**config.mk**
```make
export PLATFORM = ihp-sg13g2
export DESIGN_NAME = pmem_arbiter_flat
export DESIGN_NICKNAME = d
export VERILOG_FILES = /design/src/rtl/pmem_arbiter_pkg.sv /design/src/rtl/pmem_arbiter_if.sv /design/src/rtl/pmem_arbiter_perf_counters.sv /design/src/rtl/pmem_arbiter.sv /design/src/flat_wrapper.sv
export SDC_FILE = /design/constraint.sdc
export NUM_CORES = 1
export LEC_CHECK = 0
export BUFFER_PORTS_ARGS = -buffer_cell sg13g2_buf_2
export CORE_AREA = 20 20 451 454
export DETAILED_ROUTE_END_ITERATION = 12
export DIE_AREA = 0 0 471 474
export MAX_ROUTING_LAYER = Metal4
export SLEW_MARGIN = 25
export SYNTH_ARGS = -nofsm -noshare
export SYNTH_HDL_FRONTEND = slang
export SYNTH_SLANG_ARGS = --single-unit
```
**constraint.sdc**
```tcl
create_clock -name clk -period 2.93 [get_ports clk]
set_clock_uncertainty 0.15 [all_clocks]
set_input_delay 0.4395 -clock clk [delete_from_list [all_inputs] [get_ports clk]]
set_output_delay 0.4395 -clock clk [all_outputs]
set_load 0.005 [all_outputs]
```
**src/rtl/pmem_arbiter_pkg.sv**
```systemverilog
// Shared types for the I/D-cache physical-memory arbiter.
package pmem_arbiter_pkg;

    typedef enum logic [1:0] {
        IDLE   = 2'd0,
        I_BUSY = 2'd1,
        D_RD   = 2'd2,
        D_WR   = 2'd3
    } pmem_arb_state_t;

    localparam int LINE_OFFSET_W = 5;

endpackage

```
**src/rtl/pmem_arbiter_if.sv**
```systemverilog
// Cacheline bus bundle between I-cache, D-cache, arbiter and the cacheline adapter.
interface pmem_arbiter_if #(
    parameter int LINE_W = 256,
    parameter int ADDR_W = 32
);
    logic              icache_pmem_read;
    logic [ADDR_W-1:0] icache_pmem_addr;
    logic [LINE_W-1:0] icache_pmem_rdata;
    logic              icache_pmem_resp;

    logic              dcache_pmem_read;
    logic              dcache_pmem_write;
    logic [ADDR_W-1:0] dcache_pmem_addr;
    logic [LINE_W-1:0] dcache_pmem_wdata;
    logic [LINE_W-1:0] dcache_pmem_rdata;
    logic              dcache_pmem_resp;

    logic              pmem_read;
    logic              pmem_write;
    logic [ADDR_W-1:0] pmem_addr;
    logic [LINE_W-1:0] pmem_wdata;
    logic [LINE_W-1:0] pmem_rdata;
    logic              pmem_resp;

    // Environment side: both caches plus the adapter.
    modport master (
        output icache_pmem_read, icache_pmem_addr,
        input  icache_pmem_rdata, icache_pmem_resp,
        output dcache_pmem_read, dcache_pmem_write, dcache_pmem_addr, dcache_pmem_wdata,
        input  dcache_pmem_rdata, dcache_pmem_resp,
        input  pmem_read, pmem_write, pmem_addr, pmem_wdata,
        output pmem_rdata, pmem_resp
    );

    modport slave (
        input  icache_pmem_read, icache_pmem_addr,
        output icache_pmem_rdata, icache_pmem_resp,
        input  dcache_pmem_read, dcache_pmem_write, dcache_pmem_addr, dcache_pmem_wdata,
        output dcache_pmem_rdata, dcache_pmem_resp,
        output pmem_read, pmem_write, pmem_addr, pmem_wdata,
        input  pmem_rdata, pmem_resp
    );
endinterface

```
**src/rtl/pmem_arbiter_perf_counters.sv**
```systemverilog
// Grant and I-side wait counters for the pmem arbiter (used when PMEM_ARB_PERF_EN is defined).
module arb_perf_counters (
    input  logic        clk,
    input  logic        rst_n,
    input  logic        i_grant_i,
    input  logic        d_grant_i,
    input  logic        i_wait_i,
    output logic [31:0] perf_i_grants_o,
    output logic [31:0] perf_d_grants_o,
    output logic [31:0] perf_i_wait_o
);
    logic [31:0] i_grants_q, i_grants_d;
    logic [31:0] d_grants_q, d_grants_d;
    logic [31:0] i_wait_q,   i_wait_d;

    always_comb begin
        i_grants_d = i_grants_q + 32'(i_grant_i);
        d_grants_d = d_grants_q + 32'(d_grant_i);
        i_wait_d   = i_wait_q   + 32'(i_wait_i);
    end

    always_ff @(posedge clk or negedge rst_n) begin
        if (!rst_n) begin
            i_grants_q <= '0;
            d_grants_q <= '0;
            i_wait_q   <= '0;
        end else begin
            i_grants_q <= i_grants_d;
            d_grants_q <= d_grants_d;
            i_wait_q   <= i_wait_d;
        end
    end

    assign perf_i_grants_o = i_grants_q;
    assign perf_d_grants_o = d_grants_q;
    assign perf_i_wait_o   = i_wait_q;
endmodule

```
**src/rtl/pmem_arbiter.sv**
```systemverilog
// Shares the single cacheline port between I-cache and D-cache misses; D wins unless I is starving.
// Optional performance counters are enabled by defining PMEM_ARB_PERF_EN.
//
//   state  | meaning
//   IDLE   | no transaction; arbitrate on sampled requests
//   I_BUSY | I-cache fill in flight on the adapter
//   D_RD   | D-cache fill in flight on the adapter
//   D_WR   | D-cache writeback in flight on the adapter
module pmem_arbiter
    import pmem_arbiter_pkg::*;
#(
    parameter int LINE_W     = 256,
    parameter int ADDR_W     = 32,
    parameter int STARVE_MAX = 4
) (
    input logic           clk,
    input logic           rst_n,
    pmem_arbiter_if.slave bus
`ifdef PMEM_ARB_PERF_EN
    ,
    output logic [31:0]   perf_i_grants_o,
    output logic [31:0]   perf_d_grants_o,
    output logic [31:0]   perf_i_wait_o
`endif
);
    localparam logic [1:0] ST_IDLE   = 2'(IDLE);
    localparam logic [1:0] ST_I_BUSY = 2'(I_BUSY);
    localparam logic [1:0] ST_D_RD   = 2'(D_RD);
    localparam logic [1:0] ST_D_WR   = 2'(D_WR);

    localparam int              SW         = $clog2(STARVE_MAX + 1);
    localparam logic [SW-1:0]   STARVE_LIM = SW'(STARVE_MAX);
    localparam logic [ADDR_W-1:0] ADDR_MASK = ~ADDR_W'((1 << LINE_OFFSET_W) - 1);

    logic [1:0]        state_q, state_d;
    logic [SW-1:0]     starve_q, starve_d;
    logic [ADDR_W-1:0] addr_q, addr_d;
    logic [LINE_W-1:0] wdata_q, wdata_d;

    logic i_req, d_req, i_grant, d_grant;

    assign i_req = bus.icache_pmem_read;
    assign d_req = bus.dcache_pmem_read | bus.dcache_pmem_write;

    always_comb begin
        state_d  = state_q;
        starve_d = starve_q;
        addr_d   = addr_q;
        wdata_d  = wdata_q;
        i_grant  = 1'b0;
        d_grant  = 1'b0;
        case (state_q)
            ST_IDLE: begin
                // starve_q only grows while I is waiting, so it tops out at STARVE_LIM
                if (d_req && (!i_req || starve_q < STARVE_LIM)) begin
                    d_grant = 1'b1;
                    if (i_req) starve_d = starve_q + 1'b1;
                end else if (i_req) begin
                    i_grant  = 1'b1;
                    starve_d = '0;
                end
                if (d_grant) begin
                    state_d = bus.dcache_pmem_write ? ST_D_WR : ST_D_RD;
                    addr_d  = bus.dcache_pmem_addr & ADDR_MASK;
                    if (bus.dcache_pmem_write) wdata_d = bus.dcache_pmem_wdata;
                end
                if (i_grant) begin
                    state_d = ST_I_BUSY;
                    addr_d  = bus.icache_pmem_addr & ADDR_MASK;
                end
            end
            default: begin
                if (bus.pmem_resp) state_d = ST_IDLE;
            end
        endcase
    end

    always_ff @(posedge clk or negedge rst_n) begin
        if (!rst_n) begin
            state_q  <= ST_IDLE;
            starve_q <= '0;
            addr_q   <= '0;
            wdata_q  <= '0;
        end else begin
            state_q  <= state_d;
            starve_q <= starve_d;
            addr_q   <= addr_d;
            wdata_q  <= wdata_d;
        end
    end

    assign bus.pmem_read  = (state_q == ST_I_BUSY) || (state_q == ST_D_RD);
    assign bus.pmem_write = (state_q == ST_D_WR);
    assign bus.pmem_addr  = addr_q;
    assign bus.pmem_wdata = wdata_q;

    // A response that arrives in IDLE belongs to no one and is dropped here.
    assign bus.icache_pmem_resp  = (state_q == ST_I_BUSY) && bus.pmem_resp;
    assign bus.dcache_pmem_resp  = ((state_q == ST_D_RD) || (state_q == ST_D_WR)) && bus.pmem_resp;
    assign bus.icache_pmem_rdata = bus.icache_pmem_resp ? bus.pmem_rdata : '0;
    assign bus.dcache_pmem_rdata = ((state_q == ST_D_RD) && bus.pmem_resp) ? bus.pmem_rdata : '0;

`ifdef PMEM_ARB_PERF_EN
    arb_perf_counters u_perf (
        .clk             (clk),
        .rst_n           (rst_n),
        .i_grant_i       (i_grant),
        .d_grant_i       (d_grant),
        .i_wait_i        (i_req && (state_q != ST_I_BUSY)),
        .perf_i_grants_o (perf_i_grants_o),
        .perf_d_grants_o (perf_d_grants_o),
        .perf_i_wait_o   (perf_i_wait_o)
    );
`endif

`ifndef SYNTHESIS
    a_i_held: assert property (@(posedge clk) disable iff (!rst_n)
        bus.icache_pmem_read && !bus.icache_pmem_resp |=> bus.icache_pmem_read);
    a_i_addr: assert property (@(posedge clk) disable iff (!rst_n)
        bus.icache_pmem_read && !bus.icache_pmem_resp |=> $stable(bus.icache_pmem_addr));
    a_d_rd_held: assert property (@(posedge clk) disable iff (!rst_n)
        bus.dcache_pmem_read && !bus.dcache_pmem_resp |=> bus.dcache_pmem_read);
    a_d_wr_held: assert property (@(posedge clk) disable iff (!rst_n)
        bus.dcache_pmem_write && !bus.dcache_pmem_resp |=> bus.dcache_pmem_write);
    a_d_addr: assert property (@(posedge clk) disable iff (!rst_n)
        d_req && !bus.dcache_pmem_resp |=> $stable(bus.dcache_pmem_addr));
    a_d_wdata: assert property (@(posedge clk) disable iff (!rst_n)
        bus.dcache_pmem_write && !bus.dcache_pmem_resp |=> $stable(bus.dcache_pmem_wdata));
`endif
endmodule

```
**src/flat_wrapper.sv**
```systemverilog
// flat-port wrapper written by rule: the top's interface ports become plain ports
module pmem_arbiter_flat import pmem_arbiter_pkg::*;
#(
    parameter int LINE_W     = 256,
    parameter int ADDR_W     = 32,
    parameter int STARVE_MAX = 4
)
  (clk, rst_n, bus_icache_pmem_read, bus_icache_pmem_addr, bus_icache_pmem_rdata, bus_icache_pmem_resp, bus_dcache_pmem_read, bus_dcache_pmem_write, bus_dcache_pmem_addr, bus_dcache_pmem_wdata, bus_dcache_pmem_rdata, bus_dcache_pmem_resp, bus_pmem_read, bus_pmem_write, bus_pmem_addr, bus_pmem_wdata, bus_pmem_rdata, bus_pmem_resp);
  pmem_arbiter_if #(.LINE_W(LINE_W), .ADDR_W(ADDR_W)) bus_i ();
  input logic clk;
  input logic rst_n;
  input wire logic [$bits(bus_i.icache_pmem_read)-1:0] bus_icache_pmem_read;
  input wire logic [$bits(bus_i.icache_pmem_addr)-1:0] bus_icache_pmem_addr;
  output wire logic [$bits(bus_i.icache_pmem_rdata)-1:0] bus_icache_pmem_rdata;
  output wire logic [$bits(bus_i.icache_pmem_resp)-1:0] bus_icache_pmem_resp;
  input wire logic [$bits(bus_i.dcache_pmem_read)-1:0] bus_dcache_pmem_read;
  input wire logic [$bits(bus_i.dcache_pmem_write)-1:0] bus_dcache_pmem_write;
  input wire logic [$bits(bus_i.dcache_pmem_addr)-1:0] bus_dcache_pmem_addr;
  input wire logic [$bits(bus_i.dcache_pmem_wdata)-1:0] bus_dcache_pmem_wdata;
  output wire logic [$bits(bus_i.dcache_pmem_rdata)-1:0] bus_dcache_pmem_rdata;
  output wire logic [$bits(bus_i.dcache_pmem_resp)-1:0] bus_dcache_pmem_resp;
  output wire logic [$bits(bus_i.pmem_read)-1:0] bus_pmem_read;
  output wire logic [$bits(bus_i.pmem_write)-1:0] bus_pmem_write;
  output wire logic [$bits(bus_i.pmem_addr)-1:0] bus_pmem_addr;
  output wire logic [$bits(bus_i.pmem_wdata)-1:0] bus_pmem_wdata;
  input wire logic [$bits(bus_i.pmem_rdata)-1:0] bus_pmem_rdata;
  input wire logic [$bits(bus_i.pmem_resp)-1:0] bus_pmem_resp;
  assign bus_i.icache_pmem_read = bus_icache_pmem_read;
  assign bus_i.icache_pmem_addr = bus_icache_pmem_addr;
  assign bus_icache_pmem_rdata = bus_i.icache_pmem_rdata;
  assign bus_icache_pmem_resp = bus_i.icache_pmem_resp;
  assign bus_i.dcache_pmem_read = bus_dcache_pmem_read;
  assign bus_i.dcache_pmem_write = bus_dcache_pmem_write;
  assign bus_i.dcache_pmem_addr = bus_dcache_pmem_addr;
  assign bus_i.dcache_pmem_wdata = bus_dcache_pmem_wdata;
  assign bus_dcache_pmem_rdata = bus_i.dcache_pmem_rdata;
  assign bus_dcache_pmem_resp = bus_i.dcache_pmem_resp;
  assign bus_pmem_read = bus_i.pmem_read;
  assign bus_pmem_write = bus_i.pmem_write;
  assign bus_pmem_addr = bus_i.pmem_addr;
  assign bus_pmem_wdata = bus_i.pmem_wdata;
  assign bus_i.pmem_rdata = bus_pmem_rdata;
  assign bus_i.pmem_resp = bus_pmem_resp;
  pmem_arbiter #(.LINE_W(LINE_W), .ADDR_W(ADDR_W), .STARVE_MAX(STARVE_MAX)) u_core (.clk(clk), .rst_n(rst_n), .bus(bus_i));
endmodule
```
## After elaboration in Yosys (flattened, before gate mapping)

Cells that the tools add are included.

- Memories kept: 0
- Latch bits: 0
- Output and inout port bits: 804
- Flip-flop bits (word level): 293
- RAM bits: 0
- Memory bits (read-only): 0

- Equal/unequal tests: 4
- Add/subtract/negate cells: 1
- Multiply operators: 0
- Bitwise logic cells: 1
- Reductions and logical operators: 15
- Mux-type cells: 17
- Shift-type cells: 0
- Order comparisons: 1
- Div/mod/pow operators: 0

Operators with widths:

| cell | count |
|---|---|
| $mux W256 | 2 |
| $mux W32 | 2 |
| $mux W3 | 3 |
| $mux W2 | 4 |
| $mux W1 | 6 |
| $reduce_and A2 Y1 | 3 |
| $eq A2 B2 Y1 const B | 2 |
| $logic_and A1 B1 Y1 | 4 |
| $reduce_bool A2 Y1 | 2 |
| $add A3 B1 Y3 const B | 1 |
| $logic_or A1 B1 Y1 | 3 |
| $lt A3 B3 Y1 const B | 1 |
| $ne A3 B1 Y1 const B | 1 |
| $reduce_and A3 Y1 | 1 |
| $eq A2 B1 Y1 const B | 1 |
| $logic_not A2 Y1 | 1 |
| $logic_not A1 Y1 | 1 |
| $or A1 B1 Y1 | 1 |

## Logic depth before layout (Yosys ltp)

Gate-level depths: netlist of run 1.

- Depth in word-level cells: 8
- Gate-level depth with buffers: 7

## Least setup slack after synthesis of run 1

No wires, ideal clock.

- Path type: in2out
- From: input port bus_pmem_resp
- To: output port bus_dcache_pmem_rdata[100]
- Setup slack: 1315 ps
- Buffers on the path: 3
- Stages: 6
- Data required time: 2341 ps
- Arrival time: 1025 ps
- Cells stage by stage: and2_1 nor2b_1 buf_2 buf_8 buf_8 and2_1

- Word-level cells in the longest chain between the ends: 2

RTL lines:

| item | line | RTL |
|---|---|---|
| from (decl) | flat_wrapper.sv:27 | `input wire logic [$bits(bus_i.pmem_resp)-1:0] bus_pmem_resp;` |
| $logic_and A1 B1 Y1 | pmem_arbiter.sv:101 | `assign bus.dcache_pmem_rdata = ((state_q == ST_D_RD) && bus.pmem_resp) ? bus.pmem_rdata : '0;` |
| $mux W256 | pmem_arbiter.sv:101 |  |
| to (decl) | flat_wrapper.sv:20 | `output wire logic [$bits(bus_i.dcache_pmem_rdata)-1:0] bus_dcache_pmem_rdata;` |

Every way passes these cells.

## Worst setup path after layout of run 1

- From: register u_core.state_q[0]
- To: output port bus_icache_pmem_rdata[111]

- Word-level cells in the longest chain between the ends: 3

RTL lines:

| item | line | RTL |
|---|---|---|
| from (decl) | pmem_arbiter.sv:35 | `logic [1:0] state_q, state_d;` |
| from (signal assigned) | pmem_arbiter.sv:85 | `state_q <= state_d;` |
| $eq A2 B1 Y1 | pmem_arbiter.sv:98 | `assign bus.icache_pmem_resp = (state_q == ST_I_BUSY) && bus.pmem_resp;` |
| $logic_and A1 B1 Y1 | pmem_arbiter.sv:98 |  |
| $mux W256 | pmem_arbiter.sv:100 | `assign bus.icache_pmem_rdata = bus.icache_pmem_resp ? bus.pmem_rdata : '0;` |
| to (decl) | flat_wrapper.sv:14 | `output wire logic [$bits(bus_i.icache_pmem_rdata)-1:0] bus_icache_pmem_rdata;` |

Every way passes these cells.

==> results of run 1 <==
==> cells by family (layout without fill, tap and decap cells) <==
| logic type | after synthesis | in the layout |
|---|---|---|
| AOI/OAI and AO/OA | 6 | 6 |
| xor gates and xnor gates | 1 | 1 |
| buffers and inverters | 104 | 1612 |
| DFF | 288 | 288 |
| muxes | 311 | 311 |
| other | 1 | 32 |
| and+or+nand+nor | 532 | 532 |
==> worst register-to-register path: stages, from the launching register on <==
cell and delay, ns:
dfrbpq_1 0.26, nor2_2 0.08, nand3_1 0.11, buf_2 0.17, buf_1 0.23, buf_1 0.25
buf_1 0.26, mux2_1 0.21
==> stage by stage <==
step                      worst slack (ns)  hold WS, ns  utilization [%]  std cells
after floorplan                       1.32        0.135                -       1247
after global placement               0.338        0.159             20.8       2706
after detailed placement             0.328        0.157             20.8       2706
after CTS                            0.277       0.0951             22.0       2755
after global routing                 0.130       0.0461             22.1       2782
final                                0.448        0.163             22.1       2782
==> worst max-delay path by stage <==
stage / to
finish: bus_icache_pmem_rdata[111]
global route: bus_icache_pmem_rdata[111]
CTS: bus_icache_pmem_rdata[111]
detailed placement: bus_icache_pmem_rdata[111]
global placement: bus_icache_pmem_rdata[19]
floorplan: bus_dcache_pmem_rdata[100]
==> state kept, by name, indices dropped and copies added (netlist names) <==
signal / cells
u_core.bus.pmem_addr: 27
u_core.bus.pmem_wdata: 256
u_core.starve_q: 3
u_core.state_q: 2
==> synthesized netlist by cell type, drive strengths merged <==
cell,count
nand4,1
nand2,4
mux2,311
nor3,2
and2,515
buf,102
nand2b,1
nand3,2
dfrbpq,288
inv,2
xor2,1
tielo,1
a21oi,1
nor2,5
nor2b,2
o21ai,5
==> per-layer routing <==
layer   track usage, %  routed length, um  vias to the layer above
Metal1               -                  -                     7315
Metal4            1.06               8390                        0
Metal3            17.4              87800                      577
Metal2            26.2             102000                     7914
Metal5               -                  0                        -
==> cell type report <==
type	count	area (um^2)	share of cell area [%]
Antenna cell	27	147	0.358
Inverter	2	10.9	0.0265
Tie cell	5	36.3	0.0884
Multi-Input combinational cell	850	10500	25.7
Clock buffer	49	2220	5.42
Timing Repair Buffer	1561	14000	34.1
Sequential cell	288	14100	34.4
==> power by group through the flow <==
stage                     sequential, W  clock [W]  combinational [W]
after floorplan                 0.00867          0            0.00332
final                           0.00890    0.00371            0.00705
after global routing            0.00907    0.00389            0.00768
after detailed placement        0.00893          0            0.00724
after global placement          0.00892          0            0.00721
after CTS                       0.00892    0.00373            0.00725
==> results.py, run 1 <==
metrics = {
    "critical_path": {
        "cp.depth": 7,
        "regToRegSetupSlack_ns": 1.10,
        "start_kind": "register",
        "critical_path.max_fanout": 8,
        "crit_type": "reg2out",
        "reg2reg_to": "u_core.bus.pmem_wdata[7]",
        "crit_path_end_kind": "primary output",
        "required_ns": 2.34,
        "critPathSlowestCell": "nor2_1",
        "startpoint": "u_core.state_q[0]",
        "crit_buf_inv": 4,
        "crit_chain": "nand2_1, nor2_1, buf_8, buf_1, buf_1, and2_1, buf_2",
        "path_common_cell": "buf_1",
        "cp.arrival_ns": 1.89,
        "cpPeakStageDelay_ns": 0.49,
        "r2r-start": "u_core.state_q[0]",
        "reg2reg_depth": 7,
        "path_delay_family": "simple AND/OR/NAND/NOR gates",
    },
    "hold_path": {
        "holdPathStages": 1,
        "min_to": "u_core.bus.pmem_wdata[165]",
        "hp-class": "reg2reg",
        "hp-start": "u_core.bus.pmem_wdata[165]",
    },
    "floorplan": {
        "tap_cells": 0,
        "dieArea_um2": 223000,
        "fp.dieH_um": 474,
        "core_area_um2": 186000,
        "design.portCount": 1386,
        "start_util_pct": 14.5,
        "die_w_um": 471,
        "fp-row-count": 114,
    },
    "synthesis": {
        "synthMuxAreaShare_pct": 20.9,
        "synth_comb_area_leader": "multiplexers",
        "ys_warn_count": 1,
        "synth.distinct_cells": 21,
        "seq_area_frac_synth_pct": 52.3,
        "synth_top_cell_by_area": "dfrbpq_1",
        "syn_area_um2": 27000,
        "synth_compound_area_share_pct": 0.202,
        "netlist.area_leader.share_pct": 52.3,
        "yosys.area_share.simple_pct": 17.9,
        "synthTopCellsByArea": "dfrbpq_1, mux2_1, and2_1",
        "synth_xor_area_share_pct": 0.0538,
        "yosys_register_bits": 288,
        "avgSynthCellArea_um2": 21.7,
        "synthCells": 1243,
    },
    "cts": {
        "htree_levels": 3,
        "clkSinkCount": 288,
        "cts_root_buffer": "buf_16",
        "cts_buffers": 45,
        "cts_buffer_depth": 3,
        "postCtsHoldBufs": 0,
        "cts_tree": "done",
        "path_clk_slew_ns": 0.03,
        "postCtsSetupRepairBufs": 0,
        "postCtsResizedCells": 0,
        "insertion_delay_ns": 0.28,
    },
    "drt": {
        "drt_first_pass_iters": 5,
        "drt-initial-drc-count": 992,
        "avgViaCountPerCell": 5.68,
        "wirelength_um": 198000,
        "drtAntennaViolNets": 0,
        "num_vias": 15800,
        "wl_per_cell_um": 71.1,
        "drc": 0,
    },
    "placed_design": {
        "io_buffers": 1370,
        "gp_congestion": 0.976,
        "hpwl_um": 182000,
        "dpl_cell_area_um2": 38700,
    },
    "power_and_ir_drop": {
        "p_per_area_nw_per_um2": 479,
        "peakVddDrop_uv": 6580,
        "power_frac_comb_pct": 35.9,
        "p_sw_w": 0.00561,
        "p_leak_nw": 9310,
        "switching_share_pct": 28.5,
        "pwr-share-seq_pct": 45.3,
        "internal-power_w": 0.0140,
        "power_w": 0.0197,
        "pwr-share-clk_pct": 18.9,
    },
    "global_route": {
        "grt_pass1_vias": 16300,
        "grt_pass1_wl_um": 237000,
        "grt_max_degree": 9,
        "grtUsageTotal_pct": 15.1,
        "grt_overflow": 0,
        "antenna_found_initial": 35,
    },
    "timing": {
        "tightest_slew_ns": 0.635,
        "fin_crit_sh_pct": 84.7,
        "drv_fanout": 0,
        "timing_hold_violations_final": 0,
        "timing.fmax_mhz": 403,
        "fin_crit_ns": 2.48,
        "report.final.slew_viol_count": 0,
        "relSlewSlack_pct": 74.7,
        "finalSetupViolations": 0,
        "rsz0062_at_grt": "false",
        "fin_setup_tns_ns": 0,
    },
    "status": {
        "status": "finished, final reports clean",
    },
    "cells_and_area": {
        "syn_to_final_growth_pct": 52.2,
        "fill_cells": 13100,
        "layout-drive-gt1-share_pct": 52.6,
        "design_area_um2": 41000,
        "final_common_cell": "buf_2",
        "nets": 3335,
        "layout_common_cells": "buf_2, and2_1, mux2_1",
    },
    "flow_run": {
        "cap_viol_max_count": 0,
    },
}
Power figures use the tool's default switching activity.
==> run 2: changes to the inputs <==
==> constraint.sdc (replaced) <==
create_clock -name clk -period 2.4 [get_ports clk]
set_clock_uncertainty 0.15 [all_clocks]
set_input_delay 0.36 -clock clk [delete_from_list [all_inputs] [get_ports clk]]
set_output_delay 0.36 -clock clk [all_outputs]
set_load 0.005 [all_outputs]
==> run 2 against run 1 <==
Effect of this change:
- sequential power grew 22%
- routed wire length is essentially flat
- setup slack lost 0.23 ns
- largest power group unchanged
- register-to-register slack lost 0.30 ns
- critical endpoint is now bus_dcache_pmem_rdata[176]
- sequential share of layout area shrank 0.19 points
- critical path type unchanged
==> results.py, run 2 (synthesis gave the netlist of run 1 again) <==
metrics = {
    "timing": {
        "fin_crit_sh_pct": 91.0,
        "fin_setup_tns_ns": 0,
        "tightest_slew_ns": 0.322,
        "finalSetupViolations": 0,
        "hold_slack_ns": 0.115,
        "report.final.slew_viol_count": 0,
        "rsz0062_at_grt": "false",
        "timing_hold_violations_final": 0,
        "timing.fmax_mhz": 458,
        "fin_crit_ns": 2.18,
        "relSlewSlack_pct": 87.2,
        "drv_fanout": 0,
    },
    "floorplan": {
        "tap_cells": 0,
        "die_w_um": 471,
        "core_area_um2": 186000,
        "dieArea_um2": 223000,
        "design.portCount": 1386,
        "start_util_pct": 14.5,
        "fp.dieH_um": 474,
        "fp-row-count": 114,
    },
    "drt": {
        "wirelength_um": 198000,
        "avgViaCountPerCell": 5.74,
        "drt-initial-drc-count": 1157,
        "drc": 0,
        "num_vias": 16100,
        "drtAntennaViolNets": 0,
        "wl_per_cell_um": 70.7,
        "drt_first_pass_iters": 5,
    },
    "cells_and_area": {
        "fin_cells": 2801,
        "fill_cells": 13100,
        "syn_to_final_growth_pct": 53.0,
        "nets": 3354,
        "regArea_um2": 14100,
        "final_common_cell": "buf_2",
        "fin_util_pct": 22.2,
        "layout-drive-gt1-share_pct": 52.2,
        "layout_common_cells": "buf_2, and2_1, mux2_1",
        "largest_reg_flops": 256,
        "multiInputGateArea_um2": 10500,
    },
    "global_route": {
        "antenna_found_initial": 36,
        "grt_max_degree": 9,
        "grt_overflow": 0,
        "grt_pass1_wl_um": 236000,
        "grtUsageTotal_pct": 15.1,
        "grt_pass1_vias": 16400,
    },
    "cts": {
        "cts_tree": "done",
        "clkSinkCount": 288,
        "cts_buffer_depth": 3,
        "insertion_delay_ns": 0.27,
        "htree_levels": 3,
        "cts_root_buffer": "buf_16",
        "postCtsSetupRepairBufs": 0,
        "cts_buffers": 45,
        "path_clk_slew_ns": 0.03,
    },
    "placed_design": {
        "hpwl_um": 183000,
        "place_inst": 2717,
        "gp_congestion": 0.948,
        "io_buffers": 1370,
    },
    "status": {
        "status": "finished, final reports clean",
    },
    "hold_path": {
        "hp-class": "in2reg",
    },
    "power_and_ir_drop": {
        "peakVddDrop_uv": 7520,
        "power_w": 0.0240,
        "p_leak_nw": 9300,
        "p_per_area_nw_per_um2": 582,
    },
    "critical_path": {
        "cpPeakStageDelay_ns": 0.24,
        "regToRegSetupSlack_ns": 0.80,
        "crit_path_end_kind": "primary output",
        "critPathSlowestCell": "dfrbpq_1",
        "required_ns": 1.89,
        "start_kind": "register",
        "crit_chain": "and2_1, nor2b_2, buf_8, buf_8, buf_2, buf_1, buf_2, and2_1, buf_2",
        "path_common_cell": "buf_2",
        "critical_path.max_fanout": 8,
        "cp.arrival_ns": 1.67,
        "crit_type": "reg2out",
    },
    "flow_run": {
        "cap_viol_max_count": 0,
    },
}
[run 2: area by class of cell]
class                           count  area share [%]
Timing Repair Buffer             1580            34.4
Sequential cell                   288            34.2
Multi-Input combinational cell    850            25.5
Clock buffer                       49            5.39
Antenna cell                       27           0.356
Tie cell                            5          0.0879
Inverter                            2          0.0264
[run 2: power by group]
| part | total (W) | internal (W) | switching [W] |
|---|---|---|---|
| combinational | 0.00863 | 0.00435 | 0.00428 |
| clock | 0.00452 | 0.00297 | 0.00154 |
| sequential | 0.0109 | 0.00985 | 0.00101 |
| total | 0.0240 | 0.0172 | 0.00682 |
[run 2: worst paths after layout]
path                                       startpoint                    endpoint  cells past startpoint
hold / removal             bus_dcache_pmem_wdata[189]  u_core.bus.pmem_wdata[189]                      2
setup / recovery                    u_core.state_q[1]  bus_dcache_pmem_rdata[176]                      9
min in group asynchronous                       rst_n  u_core.bus.pmem_wdata[244]                      2
setup reg to reg                    u_core.state_q[0]  u_core.bus.pmem_wdata[178]                      6
hold reg to reg              u_core.bus.pmem_addr[28]    u_core.bus.pmem_addr[28]                      1
max in group asynchronous                       rst_n   u_core.bus.pmem_wdata[44]                      5
[run 2: per-stage QoR]
step / setup slack, ns / cell area (um^2)
after global routing: 0.0230 / 41300
after global placement: 0.264 / 38800
final: 0.217 / 41300
after CTS: 0.0553 / 41100
after detailed placement: 0.226 / 38800
after floorplan: 0.944 / 27000
[run 2: what timing repair did]
| item | 4_1_cts | 5_1_grt |
|---|---|---|
| endpoints found under the setup margin | 0 | 32 |
| hold buffers | 6 | 2 |
| gates resized for setup | 0 | 3 |
| hold endpoints to repair | 6 | 2 |
[run 2: worst max-delay path, delay by kind of cell, from the launching register on]
kind | cells | cell delay [ns]
buf+inv | 6 | 0.73
flops | 1 | 0.24
simple gates | 3 | 0.41
[run 2: per-layer routing]
metal	track usage, %	part of all wire [%]	routed length, um	vias to the layer above
Metal1	-	-	-	7364
Metal3	17.3	44	87400	705
Metal2	26.2	51	101000	8017
Metal4	1.09	4.9	9720	0
Metal5	-	0	0	-
